===== src/rtl/vga_sync_gen.sv =====
// ============================================================================
// vga_sync_gen
// ----------------------------------------------------------------------------
// Pixel-timing generator for the 640x480@60 Hz VGA output path. Produces the
// horizontal/vertical beam counters used by the frame-buffer/sprite renderer,
// plus hsync, vsync, display_on and frame_tick. The four timing strobes can be
// delayed so they line up with the renderer's registered colour output.
//
// Build option:
//   VGA_SYNC_ALIGN_EN  defined   -> strobes pass through a PIPE_DELAY-deep
//                                   delay line (shifts only on pix_en).
//                      undefined -> no delay registers; strobes are the raw
//                                   combinational decode of the counters.
//
// Ports:
//   clk          in   system clock
//   reset        in   asynchronous, active-low reset
//   pix_en       in   pixel-step enable (tie high for a 25 MHz clk)
//   counter_H    out  current column, 0..H_TOTAL-1
//   counter_V    out  current line, 0..V_TOTAL-1
//   hsync        out  horizontal sync, active-low, aligned
//   vsync        out  vertical sync, active-low, aligned
//   display_on   out  high while the aligned pixel is visible
//   frame_tick   out  one-step pulse on the last pixel of a frame, aligned
//   frame_count  out  frames completed, wraps modulo 256 (never delayed)
// ============================================================================
module vga_sync_gen #(
    parameter int H_ACTIVE   = 640,
    parameter int H_FP       = 16,
    parameter int H_SYNC     = 96,
    parameter int H_BP       = 48,
    parameter int V_ACTIVE   = 480,
    parameter int V_FP       = 10,
    parameter int V_SYNC     = 2,
    parameter int V_BP       = 33,
    parameter int PIPE_DELAY = 2
) (
    input  logic       clk,
    input  logic       reset,
    input  logic       pix_en,
    output logic [9:0] counter_H,
    output logic [9:0] counter_V,
    output logic       hsync,
    output logic       vsync,
    output logic       display_on,
    output logic       frame_tick,
    output logic [7:0] frame_count
);

    localparam int H_TOTAL = H_ACTIVE + H_FP + H_SYNC + H_BP;
    localparam int V_TOTAL = V_ACTIVE + V_FP + V_SYNC + V_BP;

    // Refuse to elaborate with timings that do not fit the 10-bit counters
    // or with an alignment depth the renderer does not support.
    if (H_TOTAL > 1024 || V_TOTAL > 1024 || PIPE_DELAY < 1 || PIPE_DELAY > 4)
    begin : g_param_check
        $error("vga_sync_gen: timing parameters out of range");
    end

    localparam logic [9:0] H_LAST = 10'(H_TOTAL - 1);
    localparam logic [9:0] V_LAST = 10'(V_TOTAL - 1);

    // Window bounds are 11 bits wide so an end bound of exactly 1024 still
    // compares correctly against a 10-bit counter.
    localparam logic [10:0] H_VIS    = 11'(H_ACTIVE);
    localparam logic [10:0] V_VIS    = 11'(V_ACTIVE);
    localparam logic [10:0] HS_START = 11'(H_ACTIVE + H_FP);
    localparam logic [10:0] HS_END   = 11'(H_ACTIVE + H_FP + H_SYNC);
    localparam logic [10:0] VS_START = 11'(V_ACTIVE + V_FP);
    localparam logic [10:0] VS_END   = 11'(V_ACTIVE + V_FP + V_SYNC);

    // One stage of timing strobes.
    typedef struct packed {
        logic hs;
        logic vs;
        logic de;
        logic ft;
    } tap_t;

    // ------------------------------------------------------------------
    // Beam counters and frame counter
    // ------------------------------------------------------------------
    logic h_wrap;
    logic v_wrap;

    assign h_wrap = (counter_H == H_LAST);
    assign v_wrap = (counter_V == V_LAST);

    always_ff @(posedge clk or negedge reset) begin
        if (!reset) begin
            counter_H   <= 10'd0;
            counter_V   <= 10'd0;
            frame_count <= 8'd0;
        end else if (pix_en) begin
            if (h_wrap) begin
                counter_H <= 10'd0;
                if (v_wrap) begin
                    // Both counters wrap on this edge: a frame has completed.
                    counter_V   <= 10'd0;
                    frame_count <= frame_count + 8'd1;
                end else begin
                    counter_V <= counter_V + 10'd1;
                end
            end else begin
                counter_H <= counter_H + 10'd1;
            end
        end
    end

    // ------------------------------------------------------------------
    // Raw strobes decoded from the current counter values
    // ------------------------------------------------------------------
    logic [10:0] h_ext;
    logic [10:0] v_ext;
    tap_t        raw;

    assign h_ext = {1'b0, counter_H};
    assign v_ext = {1'b0, counter_V};

    assign raw.hs = ~((h_ext >= HS_START) && (h_ext < HS_END));
    assign raw.vs = ~((v_ext >= VS_START) && (v_ext < VS_END));
    assign raw.de = (h_ext < H_VIS) && (v_ext < V_VIS);
    assign raw.ft = h_wrap && v_wrap;

`ifdef VGA_SYNC_ALIGN_EN
    // ------------------------------------------------------------------
    // Alignment delay line. Reset loads every stage with the inactive
    // strobe pattern, so a reset in the middle of a sync pulse ends it at
    // once instead of letting the tail drain out.
    // ------------------------------------------------------------------
    localparam tap_t TAP_IDLE = '{hs: 1'b1, vs: 1'b1, de: 1'b0, ft: 1'b0};

    tap_t pipe [PIPE_DELAY];

    always_ff @(posedge clk or negedge reset) begin
        if (!reset) begin
            for (int i = 0; i < PIPE_DELAY; i++) begin
                pipe[i] <= TAP_IDLE;
            end
        end else if (pix_en) begin
            pipe[0] <= raw;
            for (int i = 1; i < PIPE_DELAY; i++) begin
                pipe[i] <= pipe[i-1];
            end
        end
    end

    assign hsync      = pipe[PIPE_DELAY-1].hs;
    assign vsync      = pipe[PIPE_DELAY-1].vs;
    assign display_on = pipe[PIPE_DELAY-1].de;
    assign frame_tick = pipe[PIPE_DELAY-1].ft;
`else
    // No alignment: strobes follow the counters directly. During reset the
    // counters sit at 0,0, which is a visible pixel, so display_on is high.
    assign hsync      = raw.hs;
    assign vsync      = raw.vs;
    assign display_on = raw.de;
    assign frame_tick = raw.ft;
`endif

endmodule


===== config.mk =====
export PLATFORM = ihp-sg13g2
export DESIGN_NAME = vga_sync_gen
export DESIGN_NICKNAME = d
export VERILOG_FILES = /design/src/rtl/vga_sync_gen.sv
export SDC_FILE = /design/constraint.sdc
export NUM_CORES = 1
export LEC_CHECK = 0
export BUFFER_PORTS_ARGS = -buffer_cell sg13g2_buf_4
export CAP_MARGIN = 20
export CORE_UTILIZATION = 45
export DETAILED_ROUTE_END_ITERATION = 6
export GPL_TIMING_DRIVEN = 0
export PLACE_DENSITY = 0.7
export SYNTH_ARGS = -nofsm -noshare
export SYNTH_HDL_FRONTEND = slang
export SYNTH_SLANG_ARGS = --single-unit

===== constraint.sdc =====
create_clock -name clk -period 2.3 [get_ports clk]
set_clock_uncertainty 0.2 [all_clocks]
set_input_delay 0.46 -clock clk [delete_from_list [all_inputs] [get_ports clk]]
set_output_delay 0.46 -clock clk [all_outputs]
set_load 0.02 [all_outputs]

**Word-level counts from Yosys, hierarchy flattened**

Index checks and enable logic that the tools add are counted.
W data, S select, Z words.

- Multiplexer cells: 2
- Equality and inequality tests: 2
- Bitwise operators: 2
- Magnitude comparators: 6
- Reduce and logical (&&, ||, !) cells: 6
- $add $sub $neg: 3

Operator list:

| kind | count |
|---|---|
| $add A10 B1 Y10 const B | 2 |
| $eq A10 B10 Y1 const B | 2 |
| $lt A10 B10 Y1 const B | 2 |
| $lt A10 B9 Y1 const B | 2 |
| $mux W10 | 2 |
| $ge A10 B10 Y1 const B | 1 |
| $ge A10 B9 Y1 const B | 1 |
| $add A8 B1 Y8 const B | 1 |
| $logic_and A1 B1 Y1 | 4 |
| $reduce_and A3 Y1 | 1 |
| $not A1 Y1 | 2 |
| $reduce_and A2 Y1 | 1 |

- Word-level logic and storage cells: 24
- Register bits: 28
- Output and inout bits: 32
- Input port bits: 3

**Logic depth before layout (Yosys ltp)**

Gate-level depths: netlist (run 1).

- Depth after elaboration: 3
- Mapped depth: 6

**Least setup slack after synthesis (run 1)**

No wires, ideal clock.

- Path type: register to output
- From: reg counter_H[7]
- To: out frame_tick
- Slack: 0.562 ns
- Cell stages (with the launch flop): 4
- Data required time: 1.640 ns
- Data arrival time: 1.078 ns
- Path through: dfrbpq_1 -> nor2_2 -> nand4_1 -> nor4_1

- Longest elaborated chain between the ends: 2

RTL lines:

| element | line | RTL |
|---|---|---|
| start: declaration | 41 | `output logic [9:0] counter_H,` |
| start signal: assignment | 105 | `counter_H <= counter_H + 10'd1;` |
| $eq A10 B10 Y1 | 86 | `assign h_wrap = (counter_H == H_LAST);` |
| $logic_and A1 B1 Y1 | 123 | `assign raw.ft = h_wrap && v_wrap;` |
| end: declaration | 46 | `output logic frame_tick,` |

Every way passes these cells.

**Worst setup path after layout (run 1)**

- From: reg counter_H[8]
- To: out frame_tick

Same word-level chain as after synthesis.

==> results of run 1 <==
==> Yosys cell counts <==
| master | instances |
|---|---|
| and4_2 | 1 |
| nand2b_1 | 2 |
| nand2_1 | 13 |
| nor2_1 | 6 |
| buf_1 | 1 |
| xor2_1 | 4 |
| a21oi_1 | 5 |
| and4_1 | 1 |
| nor4_2 | 1 |
| nand3_1 | 15 |
| nor3_1 | 2 |
| nor2b_1 | 3 |
| nor2_2 | 1 |
| nor4_1 | 3 |
| a22oi_1 | 1 |
| and2_1 | 2 |
| nand4_1 | 10 |
| xnor2_1 | 17 |
| dfrbpq_1 | 28 |
| inv_4 | 1 |
| inv_1 | 5 |
| o21ai_1 | 5 |
| a221oi_1 | 1 |
| and3_1 | 2 |
| nor3_2 | 2 |
==> worst max-delay path, stage by stage (launching register included) <==
cell and delay (ps):
dfrbpq_1 190, buf_1 160, nand4_1 420, nor4_1 240
buf_4 160
==> logic make-up after synthesis <==
kind of cell | after synthesis
and+or+nand+nor | 64
DFF | 28
xor gates and xnor gates | 21
AOI/OAI and AO/OA | 12
buffers and inverters | 7
==> final cells by class <==
type | count | area [µm²]
Multi-Input combinational cell | 97 | 1040
Sequential cell | 28 | 1370
Clock buffer | 5 | 72.6
Fill cell | 287 | 2190
Buffer | 1 | 7.26
Inverter | 6 | 38.1
Timing Repair Buffer | 42 | 552
==> per-stage QoR <==
| stage | hold WS, ps | utilization, % |
|---|---|---|
| global placement | 74.6 | 55.9 |
| floorplan | 120 | - |
| CTS | 97.1 | 58.4 |
| global route | 114 | 58.4 |
| detailed placement | 75.4 | 57.0 |
| finish | 89.9 | 58.4 |
==> flip-flops by register name (all words and copies together) (netlist names) <==
name / cells
counter_V: 10
frame_count: 8
counter_H: 10
==> report_power, final <==
group / internal (mW) / total [mW] / switching [mW]
Clock: 0.0804 / 0.176 / 0.0958
Sequential: 0.741 / 0.802 / 0.0605
Combinational: 0.107 / 0.211 / 0.104
==> layer usage <==
| layer | vias up | GRT usage (%) |
|---|---|---|
| Metal4 | 0 | 0.162 |
| Metal1 | 583 | - |
| Metal5 | - | 0 |
| Metal3 | 9 | 7.78 |
| Metal2 | 458 | 14.3 |
==> worst paths after layout <==
check	startpoint	end	slack, ps	cells past startpoint
max reg2reg	counter_H[8]	counter_V[4]	600	5
min	frame_count[7]	frame_count[7]	90	1
min in group asynchronous	reset	frame_count[1]	580	3
min reg2reg	frame_count[7]	frame_count[7]	90	1
max	counter_H[8]	frame_tick	270	4
max in group asynchronous	reset	counter_V[5]	1230	3
==> results.toml, run 1 <==
[outcome]
status = "complete, no violations"

[die]
row_count = 19
fp.dieH_um = 109
core_mm2 = 0.00527
tap_cells = 0
die_x_um = 109
die_area_mm2 = 0.0119
pin_count = 35
start_util_pct = 46.6

[grt]
grt_usage_pct = 5.33
grt_pass1_wl_um = 7140
antenna_found_initial = 0
overflow = 0
grt_pass1_vias = 1094
grt_max_degree = 9

[routing]
drt_iter0_markers = 65
routed_via_density = 5.87
wl_per_cell_um = 24.3
metal2Wirelength_um = 2490
wl_metal3_um = 1810
drt.antenna.violating_nets = 0
wirelength_um = 4340
vias = 1050
drc = 0
dr.max_layer_used = "Metal4"
dr.pass1.iters = 4
wl_metal4_um = 43

[final_layout]
stdcell_area_mm2 = 0.00308
layout.cells.non_filler = 179
drive_gt1_share_pct = 25.1
n_antenna_cell = 0
finalNetCount = 184
layout_common_cells = "buf_4, dfrbpq_1, xnor2_1"
area_growth_pct = 25.4
final_common_cell = "buf_4"

[worst_setup_path]
startpoint_type = "register"
path_max_fanout = 8
critPathArrivalTime_ps = 1370
crit_type = "reg2out"
cp.required_ps = 1640
cp-end-kind = "output port"

[place]
postPlaceCellArea_mm2 = 0.00301
dpl.hpwl_um = 3450
place_ws_ps = 486
gp_congestion = 0.508
io_buffer_count = 34
dp_cells = 174

[logic_synthesis]
synthCells = 132
synth_area_per_cell_um2 = 18.6
synth_compound_gate_area_share_pct = 4.73
synth_top_area_share_pct = 55.8
synthTopCellsByArea = "dfrbpq_1, xnor2_1, nand3_1, nand4_1, nand2_1"
yosysUniqueCellTypes = 25
yosys.area_share.simple_pct = 25.2
synth_nets = 135
netlist_area_mm2 = 0.00246
synth_seq_cells = 28
yosys_warnings = 1
synth_top_area_cell = "dfrbpq_1"
yosysSeqAreaShare_pct = 55.8
synth_xor_area_share_pct = 12.4
muxShareOfSynthArea_pct = 0
synth_comb_area_leader = "simple AND/OR/NAND/NOR gates"

[cts]
clock_path_buffers = 2
cts_root_buf = "buf_4"
cts_buffers = 5
cts_tree = "done"
ctsResizeCount = 0
clk_pin_slew_ps = 50
cts_setup_buffers = 0
clock_sinks = 28
hold_buffers = 0
insertion_delay_ps = 190
htree_levels = 2

[min_path]
hold_path.class = "reg2reg"

[timing]
hold_violations = 0
max_freq_mhz = 492
rsz0062_at_grt = "false"
setup_tns_ps = 0
setup_ws_ps = 268
final_max_slew_viol_count = 0
fin_crit_ps = 2030
slew_headroom_pct = 82.5
period_share_pct = 88.4
drv_fanout = 0
worst_pin_slew_ps = 440
setup_violations = 0

[power]
p_leak_nw = 154
power.density_mw_per_mm2 = 386
peakVddDrop_mv = 6.64
total_power_mw = 1.19

[run]
cap_violations = 0
Note: power is estimated with default switching activity, not from simulation.
==> inputs of run 2 (changes only) <==
--- a/config.mk
+++ b/config.mk
@@ -11,6 +11,7 @@
 export DETAILED_ROUTE_END_ITERATION = 6
 export GPL_TIMING_DRIVEN = 0
 export PLACE_DENSITY = 0.7
+export RECOVER_POWER = 100
 export SYNTH_ARGS = -nofsm -noshare
 export SYNTH_HDL_FRONTEND = slang
 export SYNTH_SLANG_ARGS = --single-unit
==> results.toml, run 2 (synthesis gave the netlist of run 1 again) <==
[cts]
insertion_delay_ps = 190
htree_levels = 2
clock_sinks = 28
ctsResizeCount = 0
cts_buffers = 5
cts_tree = "done"
cts_setup_buffers = 0
hold_buffers = 0
clock_path_buffers = 2
clk_pin_slew_ps = 50
cts_root_buf = "buf_4"

[routing]
drc = 0
routed_via_density = 5.94
wl_metal4_um = 70
drt_iter0_markers = 59
wl_metal3_um = 1830
dr.max_layer_used = "Metal4"
dr.pass1.iters = 4
wl_per_cell_um = 24.4
vias = 1064
drt.antenna.violating_nets = 0
metal2Wirelength_um = 2480
wirelength_um = 4370

[run]
cap_violations = 0

[grt]
grt_max_degree = 9
overflow = 0
grt_usage_pct = 5.33
grt_pass1_vias = 1094
grt_pass1_wl_um = 7140
antenna_found_initial = 0

[final_layout]
top_regs = "counter_H x10, counter_V x10, frame_count x8"
final_common_cell = "buf_1"
fillers = 316
n_antenna_cell = 0
area_growth_pct = 14.6
finalNetCount = 184
layout_common_cells = "buf_1, dfrbpq_1, xnor2_1"
drive_gt1_share_pct = 4.47

[outcome]
status = "complete, no violations"

[timing]
slew_headroom_pct = 83.6
fin_crit_ps = 1940
drv_fanout = 0
hold_violations = 0
period_share_pct = 84.3
final_max_slew_viol_count = 0
rsz0062_at_grt = "false"
setup_tns_ps = 0
setup_violations = 0
worst_pin_slew_ps = 410
max_freq_mhz = 516

[place]
gp_congestion = 0.508
io_buffer_count = 34
dpl.hpwl_um = 3450

[power]
power.density_mw_per_mm2 = 406
p_leak_nw = 161
peakVddDrop_mv = 3.00
total_power_mw = 1.14

[die]
die_area_mm2 = 0.0119
fp.dieH_um = 109
die_x_um = 109
tap_cells = 0
core_mm2 = 0.00527
row_count = 19
start_util_pct = 46.6
pin_count = 35

[worst_setup_path]
crit_type = "reg2out"
path_max_fanout = 8
startpoint_type = "register"
critPathArrivalTime_ps = 1280
cp.required_ps = 1640
cp-end-kind = "output port"

[min_path]
hold_path.class = "reg2reg"
-- run 2: changes by cell type in the layout (fill, tap and decap cells not counted) --
| cell | change |
|---|---|
| buf_1 | +33 |
| buf_4 | -34 |
| dlygate4sd2_1 | +1 |
| nor3_1 | +2 |
| nor3_2 | -2 |
| nor4_1 | +1 |
| nor4_2 | -1 |
-- run 2: final timing paths --
path | start | slack (ps) | cells after the start | to
hold / removal | frame_count[7] | 90 | 1 | frame_count[7]
setup reg to reg | counter_H[8] | 510 | 5 | frame_count[7]
hold reg to reg | frame_count[7] | 90 | 1 | frame_count[7]
setup / recovery | counter_H[8] | 360 | 4 | frame_tick
max in group asynchronous | reset | 1130 | 3 | counter_V[5]
min in group asynchronous | reset | 680 | 3 | frame_count[1]
-- run 2: per-stage QoR --
stage | hold WS (ps) | cells | utilization [%] | setup WS [ps] | area (µm²)
6_report | 85.6 | 179 | 53.4 | 360 | 2820
2_1_floorplan | 120 | 132 | - | 562 | 2460
3_3_place_gp | 74.6 | 166 | 55.9 | 502 | 2950
4_1_cts | 97.1 | 179 | 58.4 | 249 | 3080
3_5_place_dp | 75.4 | 174 | 57.0 | 486 | 3010
5_1_grt | 111 | 179 | 53.4 | 179 | 2820
-- run 2: cell type report --
type / count / area (µm²) / area share (%)
timing repair buffer: 42 / 312 / 11.1
sequential: 28 / 1370 / 48.7
clock buffer: 5 / 72.6 / 2.58
buffer: 1 / 7.26 / 0.258
inverter: 6 / 38.1 / 1.35
multi-input combinational: 97 / 1010 / 36.0
-- run 2: power by group --
part | switching [mW] | internal (mW) | total (mW)
clock | 0.0966 | 0.0805 | 0.177
combinational | 0.104 | 0.0666 | 0.170
sequential | 0.0560 | 0.741 | 0.797
-- run 2: worst max-delay path: stages (launching register included) --
cell and delay, ps:
dfrbpq_1 190, buf_1 150, nand4_1 360, nor4_1 220
buf_1 170
-- run 2: metal layers --
| layer | global-route usage, % | vias up |
|---|---|---|
| Metal5 | 0 | - |
| Metal4 | 0.162 | 0 |
| Metal3 | 7.78 | 12 |
| Metal2 | 14.3 | 468 |
| Metal1 | - | 584 |
